## src/rtl/regfile_wb_arbiter.sv

```systemverilog
// Round-robin writeback arbiter for the single register-file write port, with a
// registered output stage and read-port bypass while that write is in flight.
module regfile_wb_arbiter #(
    parameter int n = 32
) (
    input  logic         clk,
    input  logic         rst,
    input  logic         stall,
    input  logic         a_valid,
    output logic         a_ready,
    input  logic [4:0]   a_rd,
    input  logic [n-1:0] a_data,
    input  logic         b_valid,
    output logic         b_ready,
    input  logic [4:0]   b_rd,
    input  logic [n-1:0] b_data,
    output logic         regWrite,
    output logic [4:0]   writeReg,
    output logic [n-1:0] writeData,
    input  logic [4:0]   readReg1,
    input  logic [4:0]   readReg2,
    output logic         fwd1_hit,
    output logic [n-1:0] fwd1_data,
    output logic         fwd2_hit,
    output logic [n-1:0] fwd2_data
);

    typedef enum logic {
        GRANT_A = 1'b0,
        GRANT_B = 1'b1
    } grant_e;

    grant_e       r_last_grant;
    logic         r_reg_write;
    logic [4:0]   r_write_reg;
    logic [n-1:0] r_write_data;

    logic w_open;
    logic w_a_nz, w_b_nz, w_a_x0, w_b_x0;
    logic w_pick_a, w_grant_a, w_grant_b;

    assign w_open = !rst && !stall;
    assign w_a_nz = a_valid && (a_rd != 5'd0);
    assign w_b_nz = b_valid && (b_rd != 5'd0);
    assign w_a_x0 = a_valid && (a_rd == 5'd0);
    assign w_b_x0 = b_valid && (b_rd == 5'd0);

    // A wins when it is the only nonzero requester, or on contention when B went last.
    assign w_pick_a  = w_a_nz && (!w_b_nz || r_last_grant == GRANT_B);
    assign w_grant_a = w_open && w_pick_a;
    assign w_grant_b = w_open && w_b_nz && !w_pick_a;

    // x0 writes are accepted and dropped so they never block the requester.
    assign a_ready = w_grant_a || (w_open && w_a_x0);
    assign b_ready = w_grant_b || (w_open && w_b_x0);

    // NOTE: sequential state uses non-blocking assignments so every register
    // samples the pre-edge values, independent of statement order.
    always_ff @(posedge clk or posedge rst) begin
        if (rst) begin
            r_last_grant <= GRANT_B;
            r_reg_write  <= 1'b0;
            r_write_reg  <= 5'd0;
            r_write_data <= '0;
        end else begin
            r_reg_write <= w_grant_a || w_grant_b;
            if (w_grant_a) begin
                r_last_grant <= GRANT_A;
                r_write_reg  <= a_rd;
                r_write_data <= a_data;
            end else if (w_grant_b) begin
                r_last_grant <= GRANT_B;
                r_write_reg  <= b_rd;
                r_write_data <= b_data;
            end
        end
    end

    assign regWrite  = r_reg_write;
    assign writeReg  = r_write_reg;
    assign writeData = r_write_data;

    assign fwd1_hit  = r_reg_write && (r_write_reg != 5'd0) && (r_write_reg == readReg1);
    assign fwd2_hit  = r_reg_write && (r_write_reg != 5'd0) && (r_write_reg == readReg2);
    assign fwd1_data = fwd1_hit ? r_write_data : '0;
    assign fwd2_data = fwd2_hit ? r_write_data : '0;

endmodule

```

## config.mk

```make
export PLATFORM = ihp-sg13g2
export DESIGN_NAME = regfile_wb_arbiter
export DESIGN_NICKNAME = d
export VERILOG_FILES = /design/src/rtl/regfile_wb_arbiter.sv
export SDC_FILE = /design/constraint.sdc
export NUM_CORES = 1
export LEC_CHECK = 0
export ABC_AREA = 1
export BUFFER_PORTS_ARGS = -buffer_cell sg13g2_buf_2
export CAP_MARGIN = 10
export CORE_MARGIN = 20
export CORE_UTILIZATION = 47
export CTS_CLUSTER_DIAMETER = 60
export DETAILED_ROUTE_END_ITERATION = 7
export PLACE_DENSITY = 0.94
export SYNTH_ARGS = -nofsm -noshare
export SYNTH_HDL_FRONTEND = slang
export SYNTH_SLANG_ARGS = --single-unit
```

## constraint.sdc

```tcl
create_clock -name clk -period 1.5 [get_ports clk]
set_clock_uncertainty 0.05 [all_clocks]
set_input_delay 0.375 -clock clk [delete_from_list [all_inputs] [get_ports clk]]
set_output_delay 0.375 -clock clk [all_outputs]
set_load 0.01 [all_outputs]
```

Word level (Yosys, flattened, before mapping):

Cells that the tools add are included.

* bits in registers: 39
* input port bits: 89
* output and inout port bits: 106
* word-level logic and storage cells: 42

* equal/unequal tests: 2
* mux-type cells: 8
* reductions and logical operators: 28

Operator list (number)
* 32-bit two-way mux: 4
* 5-bit nonzero test: 3
* 1-bit logical AND: 14
* 5-bit == test: 2
* 5-bit zero test: 2
* 5-bit two-way mux: 2
* 1-bit zero test: 4
* 1-bit logical OR: 4
* 1-bit two-way mux: 2
* 2-bit nonzero test: 1

Logic depth before layout (Yosys ltp):

Gate-level depths: netlist of run 1.

* depth in word-level cells: 9
* gate-level depth with buffers: 10

Worst setup path before layout of run 1:

OpenSTA, ideal clock, no wires.

* path type: input-to-output
* from: input port readReg1[4]
* to: output port fwd1_data[10]
* arrival time: 0.973 ns
* required time: 1.075 ns
* path slack: 0.102 ns
* cell stages on the path: 6
* buffers on the path: 2
* path through: xnor2_1 nor2b_1 nand3b_1 buf_1 buf_1 nor2_1

* longest elaborated chain between the ends: 3

RTL lines
* start, declared: line 20 `input logic [4:0] readReg1,`
* 5-bit == test: line 83 `assign fwd1_hit = r_reg_write && (r_write_reg != 5'd0) && (r_write_reg == readReg1);`
* 1-bit logical AND: line 83
* 32-bit two-way mux: line 85 `assign fwd1_data = fwd1_hit ? r_write_data : '0;`
* end, declared: line 23 `output logic [n-1:0] fwd1_data,`

Every way passes these cells.

Worst setup path in the final report of run 1:

* from: register r_write_reg[3], in the netlist writeReg[3]
* to: output port fwd2_data[7]

* longest elaborated chain between the ends: 4
* elaborated cells on any way between the ends: 5

RTL lines
* start, declared: line 35 `logic [4:0] r_write_reg;`
* start signal, assigned: line 69 `r_write_reg <= a_rd;`
* start signal, assigned: line 73 `r_write_reg <= b_rd;`
* 5-bit nonzero test: line 84 `assign fwd2_hit = r_reg_write && (r_write_reg != 5'd0) && (r_write_reg == readReg2);`
* 1-bit logical AND: line 84
* 1-bit logical AND (*): line 84
* 32-bit two-way mux (*): line 86 `assign fwd2_data = fwd2_hit ? r_write_data : '0;`
* end, declared: line 25 `output logic [n-1:0] fwd2_data`

Every way passes the cells marked *; elsewhere a longest branch is shown, timed or not.

==> flow_summary.ini, run 1 <==
[power_and_ir_drop]
ir_worst_vdd_v = 0.00627
post-layout-total-power_uw = 3080
power_density_nw_per_um2 = 388
p_leak_uw = 0.243

[floorplanning]
start_util_pct = 49.2
ioPinCount = 195
rows = 27
dieWidth_um = 146
die_height_um = 146
core_um2 = 10800
die_area_um2 = 21400
taps = 0

[timing]
rsz0062_at_grt = true
drv_slew = 0
setup-tns-final_ns = -7.71
finalWorstSetupSlack_ns = -0.160
relSlewSlack_pct = 91.7
setup-violations-final = 66
final-hold-violation-count = 0
fin_crit_sh_pct = 111
period_minus_slack_ns = 1.66
drv_fanout = 0
worst_slew_pin_slew_ns = 0.209
timing.fmax_mhz = 602

[placement]
placed_area_um2 = 7300
place.detailed.hpwl_um = 14400
port-buffer-count = 194
place_congestion = 0.604

[worst_setup_path]
reg2reg_setup_slack_ns = 0.34
endpoint_kind = output pin
crit_arrival_ns = 1.24
cp.required_ns = 1.07
critPathLaunch = writeReg[3]
critPathMaxFanout = 8
worstSetupStartpointType = flop
worstReg2RegStart = r_last_grant
worstSetupPathType = flop to output pin

[clock_tree]
cts_tree = built
h-tree-depth = 3
clk_latency_ns = 0.23
clkTransAtPathRegs_ns = 0.04
cts_buffer_depth = 2
cts_buffers = 9
ctsRootBufferMaster = buf_4
holdBufCountCts = 0
cts_sinks = 39

[synth]
ys_seq_elements = 39
synthTopCellsByArea = dfrbpq_1, nand2_1, nand3_1
seq_area_frac_synth_pct = 35.9
netlist_instances = 478
yosysTopAreaCell = dfrbpq_1
avgSynthCellArea_um2 = 11.1
yosysWarnings = 1
synth_area_um2 = 5330
synth_cell_types = 20
synth_ff_type = dfrbpq_1
synth_nets = 567
synth_top_area_share_pct = 35.9

[drt]
drt-initial-drc-count = 289
drt-metal2-wl_um = 9580
wl_um = 17700
vias = 3901
drtAntennaViolNets = 0
viasPerCell = 5.41
dr_wl_metal4_um = 978
drc = 0
metal3WireLength_um = 7150
wl_per_cell_um = 24.6
routed.top_layer = Metal4
drt_first_pass_iters = 5

[outcome]
violations = negative setup slack
status = finished with violations

[finish]
design_area_um2 = 7940
syn_to_final_growth_pct = 49.1
num_antenna_cells = 0
layout-drive-gt1-share_pct = 39.4
layout.nets = 811

[global_routing]
grt_pass1_vias = 3575
grt_pass1_wl_um = 25400
grt-ovfl-total = 0
antenna_found_initial = 0
grt_max_degree = 9
track_usage_pct = 10.7

[min_path]
worstHoldPathType = flop to flop
worstHoldStart = r_last_grant

[flow_run]
max-cap-violations = 0
-- through the flow --
| step | hold WS (ns) | utilization [%] | cells | worst slack [ns] |
|---|---|---|---|---|
| floorplan | 0.227 | - | 478 | 0.102 |
| global placement | 0.247 | 67.4 | 701 | -0.0299 |
| detailed placement | 0.248 | 67.4 | 701 | -0.0938 |
| CTS | 0.258 | 71.2 | 720 | -0.113 |
| global route | 0.277 | 73.3 | 721 | -0.245 |
| finish | 0.254 | 73.3 | 721 | -0.160 |
-- state kept, by name, indices dropped and copies added, names as in the netlist --
name	count
r_last_grant	1
regWrite	1
writeData	32
writeReg	5
-- area by class of cell --
type	instances	area (um^2)
Clock buffer	9	131
Sequential cell	39	1920
Clock inverter	1	5.44
Fill cell	514	2890
Timing Repair Buffer	266	2640
Inverter	79	445
Multi-Input combinational cell	327	2800
-- cells by family (layout without fill, tap and decap cells) --
logic type / after synthesis / count (layout) / share of synthesized area [%]
and+or+nand+nor: 311 / 311 / 45.6
AOI/OAI and AO/OA: 6 / 6 / 1.02
buffers and inverters: 112 / 355 / 14.8
xor gates and xnor gates: 10 / 10 / 2.73
DFF: 39 / 39 / 35.9
-- where the power goes --
group / internal [uW] / total, uW / switching [uW]
Clock: 222 / 457 / 235
Sequential: 1680 / 1800 / 122
Combinational: 369 / 820 / 451
Total: 2270 / 3080 / 808
-- placed cells by master (no fill, tap or decap) --
cell type  instances
and2_1             1
a21oi_2            1
buf_1             47
nor2_2            47
inv_8              1
dfrbpq_2           5
buf_16             4
nor2b_1            1
xnor2_1            7
dfrbpq_1          34
nand3b_1           2
nand3_1           78
o21ai_1            1
inv_1             78
buf_4             13
xor2_1             3
nand2_1          154
nor3_1             3
buf_2            201
buf_8             10
a21oi_1            4
inv_2              1
nor2_1            24
nand2_2            1
-- final timing paths --
check | endpoint | cells after the start
worst max-delay path | fwd2_data[7] | 7
worst min register to register | r_last_grant | 2
worst max register to register | writeReg[2] | 8
worst min-delay path | r_last_grant | 2
min in group asynchronous | writeData[8] | 2
max in group asynchronous | writeData[23] | 4
-- critical path, stage by stage (launching register included) --
cell and delay [ns]:
dfrbpq_2 0.21, xnor2_1 0.10, nand3_1 0.11, nand3b_1 0.20, buf_4 0.15, buf_16 0.09
nor2_2 0.06, buf_2 0.09
-- routing by layer --
| layer | vias to the layer above | track usage (%) |
|---|---|---|
| Metal5 | - | 0 |
| Metal4 | 0 | 0.280 |
| Metal3 | 185 | 14.9 |
| Metal2 | 1769 | 29.4 |
| Metal1 | 1947 | - |
-- what timing repair did --
item / 4_1_cts / 5_1_grt
pin swaps: 3 / 0
setup buffers: 9 / 1
gates resized for setup: 40 / 34
endpoints found under the setup margin: 66 / 66
-- cells in the mapped netlist, types with 2 or more instances --
master and instances:
nand2_1 154, inv_1 78, nand3_1 78, nor2_1 69, dfrbpq_1 39, buf_1 15, buf_2 8, buf_4 7
xnor2_1 7, a21oi_1 5, buf_8 3, nor3_1 3, xor2_1 3, nand3b_1 2, nor2_2 2
No activity file was read; power rests on OpenSTA's default activity.
==> run 2: changes to the inputs <==
==> constraint.sdc (replaced) <==
create_clock -name clk -period 1.8 [get_ports clk]
set_clock_uncertainty 0.05 [all_clocks]
set_input_delay 0.45 -clock clk [delete_from_list [all_inputs] [get_ports clk]]
set_output_delay 0.45 -clock clk [all_outputs]
set_load 0.01 [all_outputs]
==> run 2 against run 1 <==
Net effect:
- the flow now finishes without violations
- total power fell by 19%
- global-route usage fell by 0.55 points
- final cell count fell by 1.1%
- sequential share of layout area rose by 1.6 points
- hold slack got worse by 0.0017 ns
- sequential power fell by 17%
- clock-buffer cell count did not move
- first-iteration DRC count fell by 16%
- flip-flop and latch count did not move
- non-clock buffer count fell by 8
- critical path depth rose by 1
- largest cell class unchanged
==> flow_summary.ini, run 2 (synthesized netlist as in run 1, its figures left out) <==
[drt]
viasPerCell = 5.17
wl_um = 16700
wl_per_cell_um = 23.5
drt-initial-drc-count = 242
dr_wl_metal4_um = 674
drtAntennaViolNets = 0
vias = 3684
drc = 0
drt_first_pass_iters = 4
metal3WireLength_um = 7100
drt-metal2-wl_um = 8950

[power_and_ir_drop]
ir_worst_vdd_v = 0.00646
p_leak_uw = 0.262
post-layout-total-power_uw = 2510
power_density_nw_per_um2 = 336

[global_routing]
grt_max_degree = 9
antenna_found_initial = 0
grt-ovfl-total = 0
grt_pass1_wl_um = 24300
grt_pass1_vias = 3540
track_usage_pct = 10.1

[clock_tree]
cts_sinks = 39
clk_latency_ns = 0.22
cts_buffers = 9
holdBufCountCts = 0
ctsRootBufferMaster = buf_4
cts_tree = built
cts_buffer_depth = 2
clkTransAtPathRegs_ns = 0.04
h-tree-depth = 3

[timing]
setup-violations-final = 0
drv_slew = 0
finalWorstSetupSlack_ns = 0.0287
drv_fanout = 0
hold_ws_ns = 0.252
period_minus_slack_ns = 1.77
timing.fmax_mhz = 565
rsz0062_at_grt = true
relSlewSlack_pct = 90.2
worst_slew_pin_slew_ns = 0.247
final-hold-violation-count = 0
fin_crit_sh_pct = 98.4

[worst_setup_path]
crit_arrival_ns = 1.27
cp.required_ns = 1.30
endpoint_kind = output pin
timing.rr.end = writeData[21]
worstSetupPathType = primary input to output pin
reg2reg_setup_slack_ns = 0.57
worstRegToRegCells = 9
critPathMaxFanout = 8
critPathLaunch = readReg1[0]
cp-endpoint = fwd1_data[17]
worstReg2RegStart = r_last_grant
worstSetupStartpointType = primary input

[finish]
layout-drive-gt1-share_pct = 33.2
mostFrequentLayoutCells = buf_2, nand2_1, inv_1
largest_reg_flops = 32
num_antenna_cells = 0
layout.nets = 803
syn_to_final_growth_pct = 39.9
nFillCells = 557
layout_commonest_cell = buf_2
final_cells = 713
design_area_um2 = 7450

[placement]
pre_cts_ws_ns = 0.0162
port-buffer-count = 194
placed_area_um2 = 7190
place_congestion = 0.606
placed_cells = 693
place.detailed.hpwl_um = 14100

[floorplanning]
taps = 0
die_height_um = 146
core_um2 = 10800
dieWidth_um = 146
die_area_um2 = 21400
rows = 27
start_util_pct = 49.2
ioPinCount = 195

[outcome]
status = complete, no violations

[min_path]
worstHoldPathType = flop to flop

[flow_run]
max-cap-violations = 0
run 2: worst min path at each step:
| stage | slack [ns] | cells past startpoint | endpoint | start |
|---|---|---|---|---|
| 2_1_floorplan | 0.23 | 2 | r_last_grant | r_last_grant |
| 3_3_place_gp | 0.24 | 2 | r_last_grant | r_last_grant |
| 3_5_place_dp | 0.25 | 2 | r_last_grant | r_last_grant |
| 4_1_cts | 0.26 | 2 | r_last_grant | r_last_grant |
| 5_1_grt | 0.28 | 2 | r_last_grant | r_last_grant |
| 6_report | 0.25 | 2 | r_last_grant | r_last_grant |
run 2: through the flow:
stage	TNS (ns)	utilization, %
floorplan	0	-
global placement	0	66.4
detailed placement	0	66.4
CTS	0	67.7
global route	-0.0374	68.8
finish	0	68.8
run 2: what timing repair did:
action / CTS / global route
setup buffers: 0 / 10
pin swaps: 0 / 1
endpoints found under the setup margin: 3 / 43
gates cloned: 0 / 0
resized for setup: 3 / 14
run 2: critical path, cell delays in order:
cell,delay [ns]
buf_2,0.06
xnor2_1,0.09
nand3_1,0.10
nand3b_1,0.15
buf_4,0.14
buf_4,0.11
nor2_1,0.08
buf_2,0.10
run 2: layout make-up:
cell class,count,area [um^2],area share [%]
clock buffer,9,131,1.75
inverter,79,432,5.79
clock inverter,1,5.44,0.0730
multi-input combinational,327,2650,35.6
timing repair buffer,258,2310,31.0
sequential,39,1920,25.8
run 2: report_power, final:
group          switching (uW)  total (uW)  internal, uW
Sequential                103        1500          1400
Clock                     195         380           185
Combinational             337         626           290
Total                     634        2510          1870
run 2: metal layers:
metal   vias to the layer above  global-route usage, %  share of wire (%)
Metal5                        -                      0                  0
Metal4                        0                      0                4.0
Metal3                      114                   15.1                 42
Metal2                     1641                   26.9                 54
Metal1                     1929                      -                  -
==> run 3: changes to the inputs <==
--- a/config.mk
+++ b/config.mk
@@ -6,13 +6,13 @@
 export NUM_CORES = 1
 export LEC_CHECK = 0
 export ABC_AREA = 1
-export BUFFER_PORTS_ARGS = -buffer_cell sg13g2_buf_2
 export CAP_MARGIN = 10
 export CORE_MARGIN = 20
-export CORE_UTILIZATION = 47
+export CORE_UTILIZATION = 60
 export CTS_CLUSTER_DIAMETER = 60
 export DETAILED_ROUTE_END_ITERATION = 7
-export PLACE_DENSITY = 0.94
+export DONT_BUFFER_PORTS = 1
+export PLACE_DENSITY = 0.89
 export SYNTH_ARGS = -nofsm -noshare
 export SYNTH_HDL_FRONTEND = slang
 export SYNTH_SLANG_ARGS = --single-unit
==> run 3 against run 2 <==
Net effect:
- via count fell by 23%
- wire length fell by 19%
- clock power fell by 3%
- hold slack improved by 0.0052 ns
- first-iteration DRC count fell by 29%
- utilization fell by 2.8 points
- sequential power rose by 4%
- flip-flop and latch count did not move
- sequential share of layout area rose by 8.4 points
- global-route usage barely moved
- final cell count fell by 29%
==> flow_summary.ini, run 3 (synthesized netlist as in run 1, its figures left out) <==
[power_and_ir_drop]
p_leak_uw = 0.202
pwr-share-comb_pct = 15.6
switching_share_pct = 24.5
clkPwrFrac_pct = 16.2
power_frac_seq_pct = 68.2
power_density_nw_per_um2 = 408
ir_worst_vdd_v = 0.00627
p_int_uw = 1730
p_sw_uw = 561

[clock_tree]
h-tree-depth = 3
clkTransAtPathRegs_ns = 0.04
cts_buffer_depth = 2
ctsRootBufferMaster = buf_4
cts_buffers = 9
clk_latency_ns = 0.22
cts_setup_buffers = 0
cts_sinks = 39
cts_tree = built

[outcome]
status = complete, no violations

[timing]
fin_crit_sh_pct = 96.4
hold_ws_ns = 0.258
period_minus_slack_ns = 1.74
rsz0062_at_grt = true
drv_slew = 0
drv_fanout = 0
final-hold-violation-count = 0
setup-violations-final = 0
worst_slew_pin_slew_ns = 0.202
timing.fmax_mhz = 576
setup-tns-final_ns = 0
relSlewSlack_pct = 91.9

[worst_setup_path]
worstSetupPathType = flop to output pin
reg2reg_setup_slack_ns = 0.57
cp_slowest_cell = dfrbpq_2
worstRegToRegCells = 9
cpPeakStageDelay_ns = 0.24
cp-endpoint = fwd1_data[11]
endpoint_kind = output pin
worstReg2RegStart = r_last_grant
critPathLaunch = writeReg[3]
cp.required_ns = 1.30
worstSetupStartpointType = flop
timing.rr.end = writeData[10]
critPathMaxFanout = 8
path_cells = xnor2_1 > nand3_1 > nand3b_1 > buf_2 > buf_1 > nor2_1
crit_arrival_ns = 1.24

[min_path]
worstHoldPathType = flop to flop
worstHoldStart = r_last_grant

[placement]
place_congestion = 0.593
placed_area_um2 = 5380
place.detailed.hpwl_um = 11700
port-buffer-count = 0

[finish]
layout-drive-gt1-share_pct = 10.7
num_antenna_cells = 0
mostFrequentLayoutCells = nand2_1, inv_1, nand3_1
layout_commonest_cell = nand2_1
syn_to_final_growth_pct = 5.32
largest_reg_flops = 32
layout.nets = 595
design_area_um2 = 5610

[drt]
wl_um = 13600
drt_first_pass_iters = 4
vias = 2828
drt-initial-drc-count = 171
drc = 0
drtAntennaViolNets = 0
viasPerCell = 5.60
wl_per_cell_um = 26.9

[floorplanning]
die_height_um = 134
dieWidth_um = 134
rows = 24
die_area_um2 = 18000
core_um2 = 8490
start_util_pct = 62.7
taps = 0
ioPinCount = 195

[global_routing]
grt-ovfl-total = 0
grt_pass1_wl_um = 19700
track_usage_pct = 10.1
antenna_found_initial = 0
grt_max_degree = 9
grt_pass1_vias = 2762

[flow_run]
max-cap-violations = 0
## run 3: cell types whose count changed in the layout (fill, tap and decap cells not counted), sizes merged
cell  delta
buf    -208
## run 3: cell type report
cell class	instances	area (um^2)
fillers	460	2880
multi-input cells	327	2700
repair buffers	50	421
clock buffers	9	131
clock inverters	1	5.44
flip-flops and latches	39	1920
inverters	79	432
## run 3: repair_timing
action | CTS | global route
resized for setup | 4 | 24
pin swaps | 0 | 0
setup endpoints to repair | 25 | 38
hold buffers | 0 | 0
## run 3: layer usage
layer	vias to the layer above	GRT usage (%)	wire [um]
Metal5	-	0	0
Metal4	0	0	540
Metal3	101	14.9	5690
Metal2	1216	27.1	7360
Metal1	1511	-	-
## run 3: how the worst min path moves through the flow
stage / to / slack [ns] / cells past startpoint
finish: r_last_grant / 0.26 / 2
global route: r_last_grant / 0.28 / 2
CTS: r_last_grant / 0.26 / 2
detailed placement: r_last_grant / 0.25 / 2
global placement: r_last_grant / 0.24 / 2
floorplan: r_last_grant / 0.23 / 2
## run 3: stage by stage
step	setup slack (ns)	power (uW)	instances	utilization [%]
floorplan	0.252	1810	478	-
global placement	0.124	1900	495	63.4
detailed placement	0.100	1920	495	63.4
CTS	0.0343	2300	505	65.1
global route	-0.0428	2410	505	66.0
finish	0.0645	2290	505	66.0
## run 3: worst max-delay path, delay by kind of cell, from the launching register on
family        cells  cell delay [ns]
simple gates      3             0.38
xor+xnor          1             0.12
flops             1             0.24
buf+inv           2             0.27
## run 3: power groups by stage
stage / combinational [uW] / sequential [uW] / clock, uW
CTS: 345 / 1570 / 380
detailed placement: 344 / 1580 / 0
finish: 357 / 1560 / 370
floorplan: 293 / 1520 / 0
global placement: 327 / 1570 / 0
global route: 409 / 1580 / 413
